## src/rtl/cam_arbiter.sv

```systemverilog
// Round-robin arbiter sharing one CAM port among NUM_REQ requesters.
// Build option CAM_ARB_WRITE_PRIO_EN: pending writes beat searches.
module cam_arbiter #(
  parameter int NUM_REQ     = 4,
  parameter int KEY_WIDTH   = 32,
  parameter int KEY_DEPTH   = 16,
  parameter int CAM_LATENCY = 1,
  parameter int WR_HOLD     = 1,
  localparam int ADDR_W     = $clog2(KEY_DEPTH),
  localparam int IDX_W      = $clog2(NUM_REQ)
) (
  input  logic                          clk,
  input  logic                          rst,
  input  logic [NUM_REQ-1:0]            req_vld,
  output logic [NUM_REQ-1:0]            req_rdy,
  input  logic [NUM_REQ-1:0]            req_we,
  input  logic [NUM_REQ*ADDR_W-1:0]     req_addr,
  input  logic [NUM_REQ*KEY_WIDTH-1:0]  req_data,
  output logic [NUM_REQ-1:0]            resp_vld,
  output logic                          resp_hit,
  output logic [ADDR_W-1:0]             resp_addr,
  output logic                          cam_req_vld,
  output logic                          cam_req_we,
  output logic [ADDR_W-1:0]             cam_req_addr,
  output logic [KEY_WIDTH-1:0]          cam_req_data,
  input  logic                          cam_resp_vld,
  input  logic                          cam_resp_hit,
  input  logic [ADDR_W-1:0]             cam_resp_addr
);

  typedef enum logic [0:0] {
    ARB  = 1'b0,
    HOLD = 1'b1
  } state_t;

  state_t               state_q, state_d;
  logic [1:0]           hold_q, hold_d;
  logic [IDX_W-1:0]     rr_q, rr_d;
  logic [NUM_REQ-1:0]   rdy_q, rdy_d;
  logic                 cvld_q, cvld_d;
  logic                 cwe_q, cwe_d;
  logic [ADDR_W-1:0]    caddr_q, caddr_d;
  logic [KEY_WIDTH-1:0] cdata_q, cdata_d;

  // Tags are kept one-hot: a zero slot marks a write or idle cycle.
  logic [CAM_LATENCY-1:0][NUM_REQ-1:0] tag_q;
  logic [NUM_REQ-1:0]   tail;
  logic [2:0]           flush_q;
  logic                 err_orphan_q;
  logic                 orphan;

  logic [NUM_REQ-1:0]   cand;
  logic                 found;
  logic [IDX_W-1:0]     win;

  always_comb begin
    int j;
    cand = req_vld & ~rdy_q;
`ifdef CAM_ARB_WRITE_PRIO_EN
    if (|(cand & req_we)) cand = cand & req_we;
`endif
    found = 1'b0;
    win   = '0;
    j     = 0;
    for (int k = 0; k < NUM_REQ; k++) begin
      j = int'(rr_q) + k;
      if (j >= NUM_REQ) j = j - NUM_REQ;
      if (!found && cand[j]) begin
        found = 1'b1;
        win   = IDX_W'(j);
      end
    end
  end

  always_comb begin
    state_d = state_q;
    hold_d  = hold_q;
    rr_d    = rr_q;
    rdy_d   = '0;
    cvld_d  = 1'b0;
    cwe_d   = 1'b0;
    caddr_d = '0;
    cdata_d = '0;
    unique case (state_q)
      ARB: begin
        if (found) begin
          rdy_d[win] = 1'b1;
          cvld_d     = 1'b1;
          cwe_d      = req_we[win];
          caddr_d    = req_addr[win*ADDR_W +: ADDR_W];
          cdata_d    = req_data[win*KEY_WIDTH +: KEY_WIDTH];
          rr_d       = (win == IDX_W'(NUM_REQ - 1)) ?
                       '0 : win + 1'b1;
          if (req_we[win] && WR_HOLD > 0) begin
            state_d = HOLD;
            hold_d  = 2'(WR_HOLD);
          end
        end
      end
      HOLD: begin
        hold_d = hold_q - 2'd1;
        if (hold_q <= 2'd1) state_d = ARB;
      end
      default: state_d = ARB;
    endcase
  end

  always_ff @(posedge clk or posedge rst) begin
    if (rst) begin
      state_q      <= ARB;
      hold_q       <= '0;
      rr_q         <= '0;
      rdy_q        <= '0;
      cvld_q       <= 1'b0;
      cwe_q        <= 1'b0;
      caddr_q      <= '0;
      cdata_q      <= '0;
      tag_q        <= '0;
      flush_q      <= 3'(CAM_LATENCY + 1);
      err_orphan_q <= 1'b0;
    end else begin
      state_q  <= state_d;
      hold_q   <= hold_d;
      rr_q     <= rr_d;
      rdy_q    <= rdy_d;
      cvld_q   <= cvld_d;
      cwe_q    <= cwe_d;
      caddr_q  <= caddr_d;
      cdata_q  <= cdata_d;
      tag_q[0] <= cwe_q ? '0 : rdy_q;
      for (int s = 1; s < CAM_LATENCY; s++)
        tag_q[s] <= tag_q[s-1];
      if (flush_q != '0) flush_q <= flush_q - 3'd1;
      if (orphan) err_orphan_q <= 1'b1;
    end
  end

  // Responses to requests cut off by reset may still drain after release.
  assign tail      = tag_q[CAM_LATENCY-1];
  assign orphan    = cam_resp_vld & ~(|tail) & (flush_q == '0);
  assign resp_vld  = cam_resp_vld ? tail : '0;
  assign resp_hit  = cam_resp_vld & (|tail) & cam_resp_hit;
  assign resp_addr = resp_hit ? cam_resp_addr : '0;

  assign req_rdy      = rdy_q;
  assign cam_req_vld  = cvld_q;
  assign cam_req_we   = cwe_q;
  assign cam_req_addr = caddr_q;
  assign cam_req_data = cdata_q;

  assert property (@(posedge clk) disable iff (rst) !err_orphan_q);

endmodule

```

## config.mk

```make
export PLATFORM = ihp-sg13g2
export DESIGN_NAME = cam_arbiter
export DESIGN_NICKNAME = d
export VERILOG_FILES = /design/src/rtl/cam_arbiter.sv
export SDC_FILE = /design/constraint.sdc
export NUM_CORES = 1
export LEC_CHECK = 0
export ABC_AREA = 1
export BUFFER_PORTS_ARGS = -buffer_cell sg13g2_buf_2
export CAP_MARGIN = 20
export CELL_PAD_IN_SITES_DETAIL_PLACEMENT = 1
export CELL_PAD_IN_SITES_GLOBAL_PLACEMENT = 2
export CORE_MARGIN = 24
export CORE_UTILIZATION = 22
export DETAILED_ROUTE_END_ITERATION = 16
export PLACE_DENSITY = 0.88
export SLEW_MARGIN = 25
export SYNTH_ARGS = -nofsm -noshare
export SYNTH_HDL_FRONTEND = slang
export SYNTH_SLANG_ARGS = --single-unit
```

## constraint.sdc

```tcl
create_clock -name clk -period 1.3 [get_ports clk]
set_input_delay 0.195 -clock clk [delete_from_list [all_inputs] [get_ports clk]]
set_output_delay 0.195 -clock clk [all_outputs]
set_load 0.01 [all_outputs]
```

-- Word-level counts from Yosys, hierarchy flattened
Cells that the tools add are included.
- bitwise gates (word level): 5
- multiplexer cells: 49
- order comparisons: 11
- equality and inequality tests: 3
- add/sub/neg operators: 9
- shift-type cells: 2
- reduce and logical (&&, ||, !) cells: 10
- operators with widths (cell ; count):
    2-to-1 mux 32 bit ; 6
    < comparator 32 x 4 -> 1 bit, second input constant ; 4
    variable part select 128 x 8 -> 32 bit ; 1
    2-to-1 mux 4 bit ; 7
    2-to-1 mux 1 bit ; 21
    variable part select 16 x 5 -> 4 bit ; 1
    2-to-1 mux 2 bit ; 7
    subtractor 3 x 3 -> 4 bit, second input constant ; 3
    binary-select mux 1 bit (select 2 bit) ; 5
    greater-or-equal comparator 3 bit, second input constant ; 3
    adder 2 x 2 -> 3 bit, second input constant ; 2
    AND 4 bit ; 1
    logical AND 1 bit ; 4
    != test 2 bit, second input constant ; 2
    inverter 4 bit ; 1
    one-hot mux 2 bit (2 select lines) ; 1
    AND reduction 2 bit ; 2
    OR reduction 4 bit ; 1
    subtractor 2 x 3 -> 4 bit, second input constant ; 1
    adder 2 x 1 -> 3 bit, second input constant ; 1
    greater-or-equal comparator 2 x 3 -> 1 bit, second input constant ; 1
    logical NOT 1 bit ; 3
    < comparator 2 x 3 -> 1 bit, second input constant ; 1
    adder 2 x 1 -> 2 bit, second input constant ; 1
    other kinds (8) ; 9
- flip-flop bits (word level): 51
- output and inout bits: 51
- input port bits: 160
- word-level logic and storage cells: 98

-- Logic depth before layout (Yosys ltp)
Gate-level depths: netlist of run 1.
- word-level depth: 21
- depth in mapped cells: 18
- depth with buffers taken out: 17

-- Worst setup path after synthesis of run 1
No wires, ideal clock.
- path kind: register to register
- from: register rr_q[0]
- to: register cdata_q[17] (netlist: cam_req_data[17])
- stages on the path, launching flop included: 14
- slack: -0.125 ns
- data arrival time: 1.301 ns
- library setup time: 0.124 ns
- path buffers: 3
- required time: 1.176 ns
- period minus slack after synthesis: 1.425 ns
- cell sequence: dfrbpq_1 > buf_8 > xnor2_1 > inv_1 > nand2_1 > a21oi_1 > nor2b_2 > nand3_1 > nand2_1 > buf_2 > buf_2 > o21ai_1 > a221oi_1 > nor2_1
- cells in the longest elaborated chain, start to end: 18
- elaborated cells between the ends (all ways): 44
- those cells by class: add/sub (7); order compare (4); shift (1); mux (26); reduce/logical (6)
- RTL lines (what ; RTL line ; RTL):
    start: declaration ; 38 ; logic [IDX_W-1:0] rr_q, rr_d;
    start signal: assignment ; 124 ; rr_q <= rr_d;
    branches (longest 16 deep; another with subtractor 3 x 3 -> 4 bit) ; - ;
    2-to-1 mux 32 bit * ; 86 ; if (found) begin
    2-to-1 mux 32 bit * ; 84 ; unique case (state_q)
    via cdata_d[17] ; 43 ; logic [KEY_WIDTH-1:0] cdata_q, cdata_d;
    end signal: assignment ; 129 ; cdata_q <= cdata_d;
    end: declaration ; 43 ;
Mark *: on every way through the listed nets, which the timed path passes. The select of a mux whose other input is x is not followed.
A chain may end at the register's enable or synchronous reset.

-- Final worst setup path of run 1
- from: register rr_q[0]
- to: register cdata_q[23] (netlist: cam_req_data[23])
The elaborated chain is that of the path after synthesis.

==> results_dict.tcl, run 1 <==
set metrics [dict create \
    outcome "finished, violations left" \
    violations "negative setup slack" \
    ys_seq_area_share_pct 48.6 \
    ant_nets 0 \
    final.period_utilization_pct 124 \
    vias 3504 \
    yosysWarnings 1 \
    grt_use_metal3_pct 10.8 \
    critPathSlowestCell "dfrbpq_2" \
    io_pins 211 \
    rrSetupSlack_ns -0.31 \
    drt_iter0_drc 193 \
    slowest_delay_ns 0.23 \
    grt_pass1_vias 3847 \
    slew_headroom_pct 92.6 \
    start_kind "register" \
    first_pass_iters 4 \
    n_tap_cell 0 \
    setup_slack_ns -0.311 \
    finalHoldViolCount 0 \
    grt_busiest_layer "Metal2" \
    critPathKind "reg2reg" \
    numCtsBuffers 9 \
    fmax_mhz 621 \
    maxCapViolations 0 \
    cp_data_required_time_ns 1.35 \
    cp_cell_sequence "inv_4 > nand3_1 > nand2_2 > nor2_2 > buf_1 > nand4_1 > nand3_1 > buf_4 > nand2_2 > buf_8 > buf_4 > o21ai_1 > a221oi_1 > nor2_1" \
    ys_ff_latch 51 \
    skew_ns 0.00336 \
    clkTransAtPathRegs_ns 0.03 \
    timing.setup.tns_ns -10.34 \
    vias_per_cell 5.33 \
    track_usage_pct 6.81 \
    metal4_usage_pct 0.166 \
    grt_max_degree 9 \
    cts-root-buf "buf_8" \
    cts_htree_levels 3 \
    drv_fanout 0 \
    die_x_um 201 \
    setup_viol 43 \
    clk_latency_ns 0.17 \
    fp-row-count 39 \
    antenna_found_initial 0 \
    syn_nets 519 \
    fin_nets 814 \
    port_buffers 210 \
    clock_path_buffers 2 \
    cp-end-kind "register" \
    synthCells 359 \
    final_util_pct 37.6 \
    slew_viol_final 0 \
    syn_area_per_cell_um2 14.3 \
    die_h_um 201 \
    rsz0062_at_grt "true" \
    clock_sinks 51 \
    crit_fanout 8 \
    netlist_area_mm2 0.00514 \
    antennaDiodeCount 0 \
    final_cell_area_mm2 0.00846 \
    dieArea_mm2 0.0403 \
    hp-class "in2reg" \
    place_hpwl_mm 18.1 \
    initial_core_util_pct 22.8 \
    tightest_slew_ns 0.185 \
    area_delta_synth_final_pct 64.5 \
    synth_cell_types 21 \
    grt_overflow 0 \
    placed_cell_area_mm2 0.00759 \
    grt_pass1_wl_mm 29.7 \
    arrival_ns 1.66 \
    drive_gt1_share_pct 47.9 \
    period_needed_ns 1.61 \
    drc_errors 0 \
    globalplace.congestion 0.608 \
    wirelength_mm 21.1 \
    metal2_usage_pct 17.0 \
    routedWlPerCell_um 32.1 \
    core-area_mm2 0.0225 \
    cts_tree "done" \
]
[Yosys cell counts, drive strengths merged]
cell type	count	area share [%]
nand3b	1	0.25
a21oi	3	0.53
nand3	17	3.0
inv	60	6.5
a221oi	36	10
buf	18	4.1
nand4	1	0.21
xnor2	2	0.56
nor2b	8	1.5
nor4	1	0.21
nor2	51	7.3
nand2	69	9.9
o21ai	38	6.7
dfrbpq	51	49
nor3	3	0.53
[metrics by stage]
step           hold slack, ns  cells  setup WS [ns]
2_1_floorplan           0.283    359         -0.115
3_3_place_gp            0.285    626         -0.275
3_5_place_dp            0.295    626         -0.436
4_1_cts                 0.228    650         -0.270
5_1_grt                 0.232    657         -0.425
6_report                0.241    657         -0.311
[final cells by class]
class	count	area, um2
sequential	51	2500
clock buffer	9	212
inverter	60	341
fill	1686	14000
timing repair buffer	302	3120
clock inverter	5	27.2
multi-input combinational	230	2250
[state kept, by name, summed over array words and instances, names as in the netlist]
name and cells:
state_q 1, tag_q 4, cam_req_addr 4, hold_q 2, cam_req_data 32, cam_req_vld 1
cam_req_we 1, rr_q 2, req_rdy 4
[routing by layer]
layer	vias up	wire (um)
Metal1	1828	-
Metal2	1621	11300
Metal3	55	9390
Metal4	0	428
Metal5	-	0
[kinds of logic after synthesis]
family / count (synthesis) / share of synthesized area (%)
compound gates: 77 / 17.4
xor+xnor: 2 / 0.565
buf+inv: 78 / 10.5
flops: 51 / 48.6
simple gates: 151 / 22.9
[cell usage in the layout, fill, tap and decap left out]
| cell type | n |
|---|---|
| a21oi_1 | 2 |
| a21oi_2 | 1 |
| a221oi_1 | 36 |
| buf_1 | 46 |
| buf_16 | 6 |
| buf_2 | 226 |
| buf_4 | 11 |
| buf_8 | 22 |
| dfrbpq_1 | 50 |
| dfrbpq_2 | 1 |
| inv_1 | 61 |
| inv_2 | 2 |
| inv_4 | 2 |
| nand2_1 | 32 |
| nand2_2 | 37 |
| nand3_1 | 17 |
| nand3b_1 | 1 |
| nand4_1 | 1 |
| nor2_1 | 47 |
| nor2_2 | 4 |
| nor2b_1 | 6 |
| nor2b_2 | 2 |
| nor3_1 | 2 |
| nor3_2 | 1 |
| nor4_1 | 1 |
| o21ai_1 | 38 |
| xnor2_1 | 2 |
[what timing repair did]
| item | in CTS | in global routing |
|---|---|---|
| gates resized for setup | 48 | 24 |
| setup endpoints to repair | 43 | 46 |
| hold buffers | 0 | 0 |
| pin swaps | 40 | 36 |
| setup buffers | 10 | 8 |
[worst max-delay path: cells and delay by family (launching register included)]
family | cells | cell delay (ns)
AND/OR/NAND/NOR | 7 | 0.62
buffers and inverters | 5 | 0.46
flip-flops | 1 | 0.23
AO/OA/AOI/OAI | 2 | 0.18
[worst paths after layout]
kind                       depth (start not counted)          endpoint         start
max                                               14  cam_req_data[23]       rr_q[0]
min                                                3  cam_req_data[17]  req_data[81]
max reg2reg                                       14  cam_req_data[23]       rr_q[0]
min reg2reg                                        1          tag_q[2]    cam_req_we
max in group asynchronous                          4           rr_q[1]           rst
min in group asynchronous                          2        req_rdy[0]           rst
Power of run 1 is not shown: default switching activity piles up to over one toggle a cycle in this logic, so the estimate is an artifact.
==> run 2, diff against run 1 <==
--- a/config.mk
+++ b/config.mk
@@ -8,12 +8,12 @@
 export ABC_AREA = 1
 export BUFFER_PORTS_ARGS = -buffer_cell sg13g2_buf_2
 export CAP_MARGIN = 20
-export CELL_PAD_IN_SITES_DETAIL_PLACEMENT = 1
-export CELL_PAD_IN_SITES_GLOBAL_PLACEMENT = 2
+export CELL_PAD_IN_SITES_DETAIL_PLACEMENT = 0
+export CELL_PAD_IN_SITES_GLOBAL_PLACEMENT = 1
 export CORE_MARGIN = 24
-export CORE_UTILIZATION = 22
+export CORE_UTILIZATION = 28
 export DETAILED_ROUTE_END_ITERATION = 16
-export PLACE_DENSITY = 0.88
+export PLACE_DENSITY = 0.87
 export SLEW_MARGIN = 25
 export SYNTH_ARGS = -nofsm -noshare
 export SYNTH_HDL_FRONTEND = slang
==> run 2 against run 1 <==
Compared with the run above:
- the run still ends with negative setup slack unresolved
- routed wire length fell by 13%
- sequential share of layout area rose by 1.4 points
- worst hold slack got worse by 0.073 ns
- cell count fell by 2.4%
- sequential cell count did not move
- critical path depth fell by 1
- utilization rose by 7.5 points
- clock skew rose by 0.0047 ns
- worst setup slack improved by 0.075 ns
==> results_dict.tcl, run 2 (synthesis gave the netlist of run 1 again) <==
set metrics [dict create \
    slew_headroom_pct 91.2 \
    cts_tree "done" \
    fmax_mhz 651 \
    setup_slack_ns -0.236 \
    grt_pass1_wl_mm 26.6 \
    maxCapViolations 0 \
    cts_htree_levels 3 \
    r2r_cells 13 \
    final_cell_area_mm2 0.00807 \
    clock_path_buffers 2 \
    period_needed_ns 1.54 \
    arrival_ns 1.64 \
    grt_pass1_vias 3573 \
    port_buffers 210 \
    core-area_mm2 0.0179 \
    vias 3398 \
    globalplace.congestion 0.611 \
    io_pins 211 \
    first_pass_iters 4 \
    rrSetupSlack_ns -0.24 \
    grt_use_metal3_pct 11.7 \
    grt_max_degree 9 \
    vias_per_cell 5.30 \
    tightest_slew_ns 0.221 \
    cp_data_required_time_ns 1.41 \
    drc_errors 0 \
    r2r-end "cam_req_addr[3]" \
    metal4_usage_pct 0.120 \
    initial_core_util_pct 28.7 \
    rsz0062_at_grt "true" \
    drt_iter0_drc 143 \
    slew_viol_final 0 \
    metal2_usage_pct 17.9 \
    place_hpwl_mm 15.9 \
    nFillCells 1125 \
    fin_nets 798 \
    die_x_um 183 \
    pre_cts_slack_ns -0.302 \
    hp-class "in2reg" \
    die_h_um 183 \
    outcome "finished, violations left" \
    clock_sinks 51 \
    critPathKind "reg2reg" \
    drive_gt1_share_pct 44.5 \
    crit_fanout 8 \
    numCtsBuffers 9 \
    skew_ns 0.00810 \
    antennaDiodeCount 0 \
    slowest_delay_ns 0.23 \
    ant_nets 0 \
    holdPathStages 3 \
    track_usage_pct 7.26 \
    start_kind "register" \
    drv_fanout 0 \
    grt_busiest_layer "Metal2" \
    setup_viol 42 \
    antenna_found_initial 0 \
    reg2reg_from "rr_q[0]" \
    clk_latency_ns 0.24 \
    cts-root-buf "buf_4" \
    routedWlPerCell_um 28.8 \
    final.period_utilization_pct 118 \
    cp-end-kind "register" \
    worst_path_most_repeated_cell "nand3_1" \
    clkTransAtPathRegs_ns 0.05 \
    worstHoldStart "req_data[88]" \
    violations "negative setup slack" \
    finalHoldViolCount 0 \
    fp-row-count 35 \
    grt_overflow 0 \
    cp_cell_sequence "xnor2_1 > inv_1 > nand3_1 > nand2_2 > nand3_1 > nand3_1 > buf_4 > nand2_2 > buf_8 > buf_16 > o21ai_1 > a221oi_1 > nor2_1" \
    final_common_cell "buf_2" \
    placed_cell_area_mm2 0.00763 \
    critPathSlowestCell "dfrbpq_2" \
    dieArea_mm2 0.0337 \
    whs_endpoint "cam_req_data[24]" \
    area_delta_synth_final_pct 56.9 \
    largest_register_ffs 32 \
    wirelength_mm 18.4 \
    n_tap_cell 0 \
    mostFrequentLayoutCells "221 x buf_2, 59 x inv_1, 56 x nand2_1" \
]
==> run 2: cell types whose count changed in the layout (fill, tap and decap cells not counted), sizes merged <==
cell | before | now
buf | 311 | 295
==> run 2: worst max path at each step <==
stage	from	to	cells after the start
after floorplan	rr_q[0]	cam_req_addr[2]	13
after global placement	rr_q[0]	cam_req_addr[3]	16
after detailed placement	rr_q[0]	cam_req_addr[3]	16
after CTS	rr_q[0]	cam_req_addr[3]	13
after global routing	rr_q[0]	cam_req_addr[3]	15
final	rr_q[0]	cam_req_addr[3]	13
==> run 2: routing by layer <==
metal | routed length [um] | part of all wire, %
Metal3 | 8320 | 45
Metal5 | 0 | 0
Metal2 | 9770 | 53
Metal4 | 347 | 1.9
==> run 2: through the flow <==
step                      hold slack [ns]  instances  util, %  TNS [ns]
after detailed placement            0.293        621     42.6    -10.45
after global routing                0.142        641     45.0    -12.00
final                               0.168        641     45.0     -6.95
after floorplan                     0.283        359        -     -3.55
after global placement              0.292        621     42.6     -6.87
after CTS                           0.148        639     44.2     -6.17
==> run 2: cell type report <==
type	count	area, um2	share of cell area, %
clock buffers	9	131	1.62
clock inverters	5	27.2	0.337
inverters	60	352	4.36
multi-input cells	230	2170	26.9
flip-flops and latches	51	2500	31.0
repair buffers	286	2890	35.8
==> run 2: worst max-delay path, delay by kind of cell, from the launching register on <==
| family | cells | cell delay (ns) |
|---|---|---|
| flip-flops | 1 | 0.23 |
| buffers and inverters | 4 | 0.38 |
| XOR/XNOR | 1 | 0.14 |
| AND/OR/NAND/NOR | 6 | 0.46 |
| AO/OA/AOI/OAI | 2 | 0.19 |
==> run 2: timing repair <==
item                                   in CTS  in global routing
gates resized for setup                    22                 22
pin swaps                                  10                 20
setup buffers                               6                  4
hold buffers                                0                  0
gates cloned                                0                  0
setup endpoints to repair                  42                 46
endpoints found under the hold margin       0                  0
Power of run 2 is left out for the same reason.
==> run 3, diff against run 2 <==
--- a/config.mk
+++ b/config.mk
@@ -11,9 +11,9 @@
 export CELL_PAD_IN_SITES_DETAIL_PLACEMENT = 0
 export CELL_PAD_IN_SITES_GLOBAL_PLACEMENT = 1
 export CORE_MARGIN = 24
-export CORE_UTILIZATION = 28
+export CORE_UTILIZATION = 32
 export DETAILED_ROUTE_END_ITERATION = 16
-export PLACE_DENSITY = 0.87
+export PLACE_DENSITY = 0.93
 export SLEW_MARGIN = 25
 export SYNTH_ARGS = -nofsm -noshare
 export SYNTH_HDL_FRONTEND = slang
==> constraint.sdc (replaced) <==
create_clock -name clk -period 1.5 [get_ports clk]
set_input_delay 0.225 -clock clk [delete_from_list [all_inputs] [get_ports clk]]
set_output_delay 0.225 -clock clk [all_outputs]
set_load 0.01 [all_outputs]
==> run 3 against run 2 <==
Compared with the run above:
- the run still ends with negative setup slack unresolved
- design area down 2.0%
- routed wire length down 0.56%
- worst setup slack better by 0.14 ns
- register-to-register slack better by 0.14 ns
- via count down 0.44%
- fmax down 3.7%
- sequential cell count unchanged
- worst hold slack better by 0.040 ns
- first-iteration DRC count up 47%
- critical path depth unchanged
- count of clock-buffer cells in the layout unchanged
==> results_dict.tcl, run 3 (synthesis gave the netlist of run 1 again) <==
set metrics [dict create \
    outcome "finished, violations left" \
    violations "negative setup slack" \
    n_tap_cell 0 \
    initial_core_util_pct 33.5 \
    slew_viol_final 0 \
    globalplace.congestion 0.631 \
    maxCapViolations 0 \
    wirelength_mm 18.3 \
    routedWlPerCell_um 29.0 \
    cts_htree_levels 3 \
    arrival_ns 1.69 \
    setup_viol 39 \
    skew_ns 0.00561 \
    mostFrequentLayoutCells "220 x buf_2, 57 x inv_1, 50 x dfrbpq_1" \
    cp-end-kind "register" \
    grt_max_degree 9 \
    cts-root-buf "buf_4" \
    antennaDiodeCount 0 \
    crit_fanout 8 \
    area_delta_synth_final_pct 53.8 \
    rrSetupSlack_ns -0.09 \
    clkTransAtPathRegs_ns 0.05 \
    cts_tree "done" \
    nFillCells 929 \
    drive_gt1_share_pct 45.3 \
    grt_pass1_vias 3487 \
    start_kind "register" \
    final_common_cell "buf_2" \
    numCtsBuffers 9 \
    final_cell_area_mm2 0.00791 \
    antenna_found_initial 0 \
    hp-class "in2reg" \
    rsz0062_at_grt "true" \
    fin_nets 790 \
    drc_errors 0 \
    clock_path_buffers 2 \
    drt_iter0_drc 210 \
    ant_nets 0 \
    cp_data_required_time_ns 1.60 \
    grt_pass1_wl_mm 26.4 \
    placed_cell_area_mm2 0.00741 \
    fp-row-count 32 \
    vias_per_cell 5.34 \
    core-area_mm2 0.0153 \
    finalHoldViolCount 0 \
    dieArea_mm2 0.0305 \
    pre_cts_slack_ns -0.203 \
    place_hpwl_mm 15.7 \
    grt_overflow 0 \
    clk_latency_ns 0.23 \
    critPathKind "reg2reg" \
    fmax_mhz 627 \
    regArea_mm2 0.00250 \
    r2r_cells 13 \
    largest_register_ffs 32 \
    period_needed_ns 1.59 \
    die_x_um 175 \
    slew_headroom_pct 91.0 \
    crit_end "cam_req_data[12]" \
    die_h_um 175 \
    setup_slack_ns -0.0949 \
    reg2reg_from "rr_q[0]" \
    clock_sinks 51 \
    multi_input_area_mm2 0.00219 \
    first_pass_iters 4 \
    crit_start "rr_q[0]" \
    io_pins 211 \
    r2r-end "cam_req_data[12]" \
    drv_fanout 0 \
    tightest_slew_ns 0.225 \
    final.period_utilization_pct 106 \
    track_usage_pct 7.83 \
    port_buffers 210 \
    vias 3383 \
]
==> run 3: changes by cell type in the layout (fill, tap and decap cells not counted), moves of 2 or more <==
cell	before	now
buf_1	40	37
buf_4	16	19
buf_8	15	9
inv_1	59	57
inv_2	2	6
inv_4	4	2
nand2_1	56	49
nand2_2	13	20
==> run 3: area by class of cell <==
| type | instances | share of cell area, % |
|---|---|---|
| sequential | 51 | 31.6 |
| timing repair buffer | 278 | 34.3 |
| clock inverter | 5 | 0.344 |
| inverter | 60 | 4.41 |
| multi-input combinational | 230 | 27.7 |
| clock buffer | 9 | 1.65 |
==> run 3: stage by stage <==
step | util (%) | setup TNS [ns] | cells | hold WS, ns
4_1_cts | 50.8 | -0.203 | 630 | 0.195
6_report | 51.6 | -1.96 | 633 | 0.208
3_5_place_dp | 48.4 | -5.88 | 606 | 0.297
5_1_grt | 51.6 | -7.69 | 633 | 0.191
3_3_place_gp | 48.4 | -2.11 | 606 | 0.284
2_1_floorplan | - | 0 | 359 | 0.284
==> run 3: worst min-delay path by stage <==
stage	start	endpoint	depth (start not counted)
6_report	req_data[91]	cam_req_data[27]	3
2_1_floorplan	state_q	cam_req_we	1
5_1_grt	req_data[93]	cam_req_data[29]	3
3_3_place_gp	cam_req_we	tag_q[1]	1
4_1_cts	req_data[95]	cam_req_data[31]	3
3_5_place_dp	cam_req_we	tag_q[0]	1
==> run 3: critical path: stages (launching register included) <==
cell and delay, ns:
dfrbpq_2 0.23, xnor2_1 0.14, inv_1 0.08, nand3_1 0.10, nand2_2 0.07, nand3_1 0.12, nand3_1 0.07, buf_4 0.12
nand2_2 0.09, buf_8 0.11, buf_16 0.08, o21ai_1 0.10, a221oi_1 0.07, nor2_1 0.08
==> run 3: what timing repair did <==
item / in CTS / in global routing
hold buffers: 0 / 0
endpoints found under the setup margin: 40 / 41
pin swaps: 15 / 22
setup buffers: 10 / 3
resized for setup: 25 / 21
endpoints found under the hold margin: 0 / 0
==> run 3: routing by layer <==
layer	track usage, %	wire length, um	part of all wire [%]	vias up
Metal5	0	46	0.25	-
Metal4	0.0290	353	1.9	2
Metal3	12.4	8110	44	63
Metal2	19.6	9820	54	1541
Metal1	-	-	-	1777
Power of run 3 is left out for the same reason.
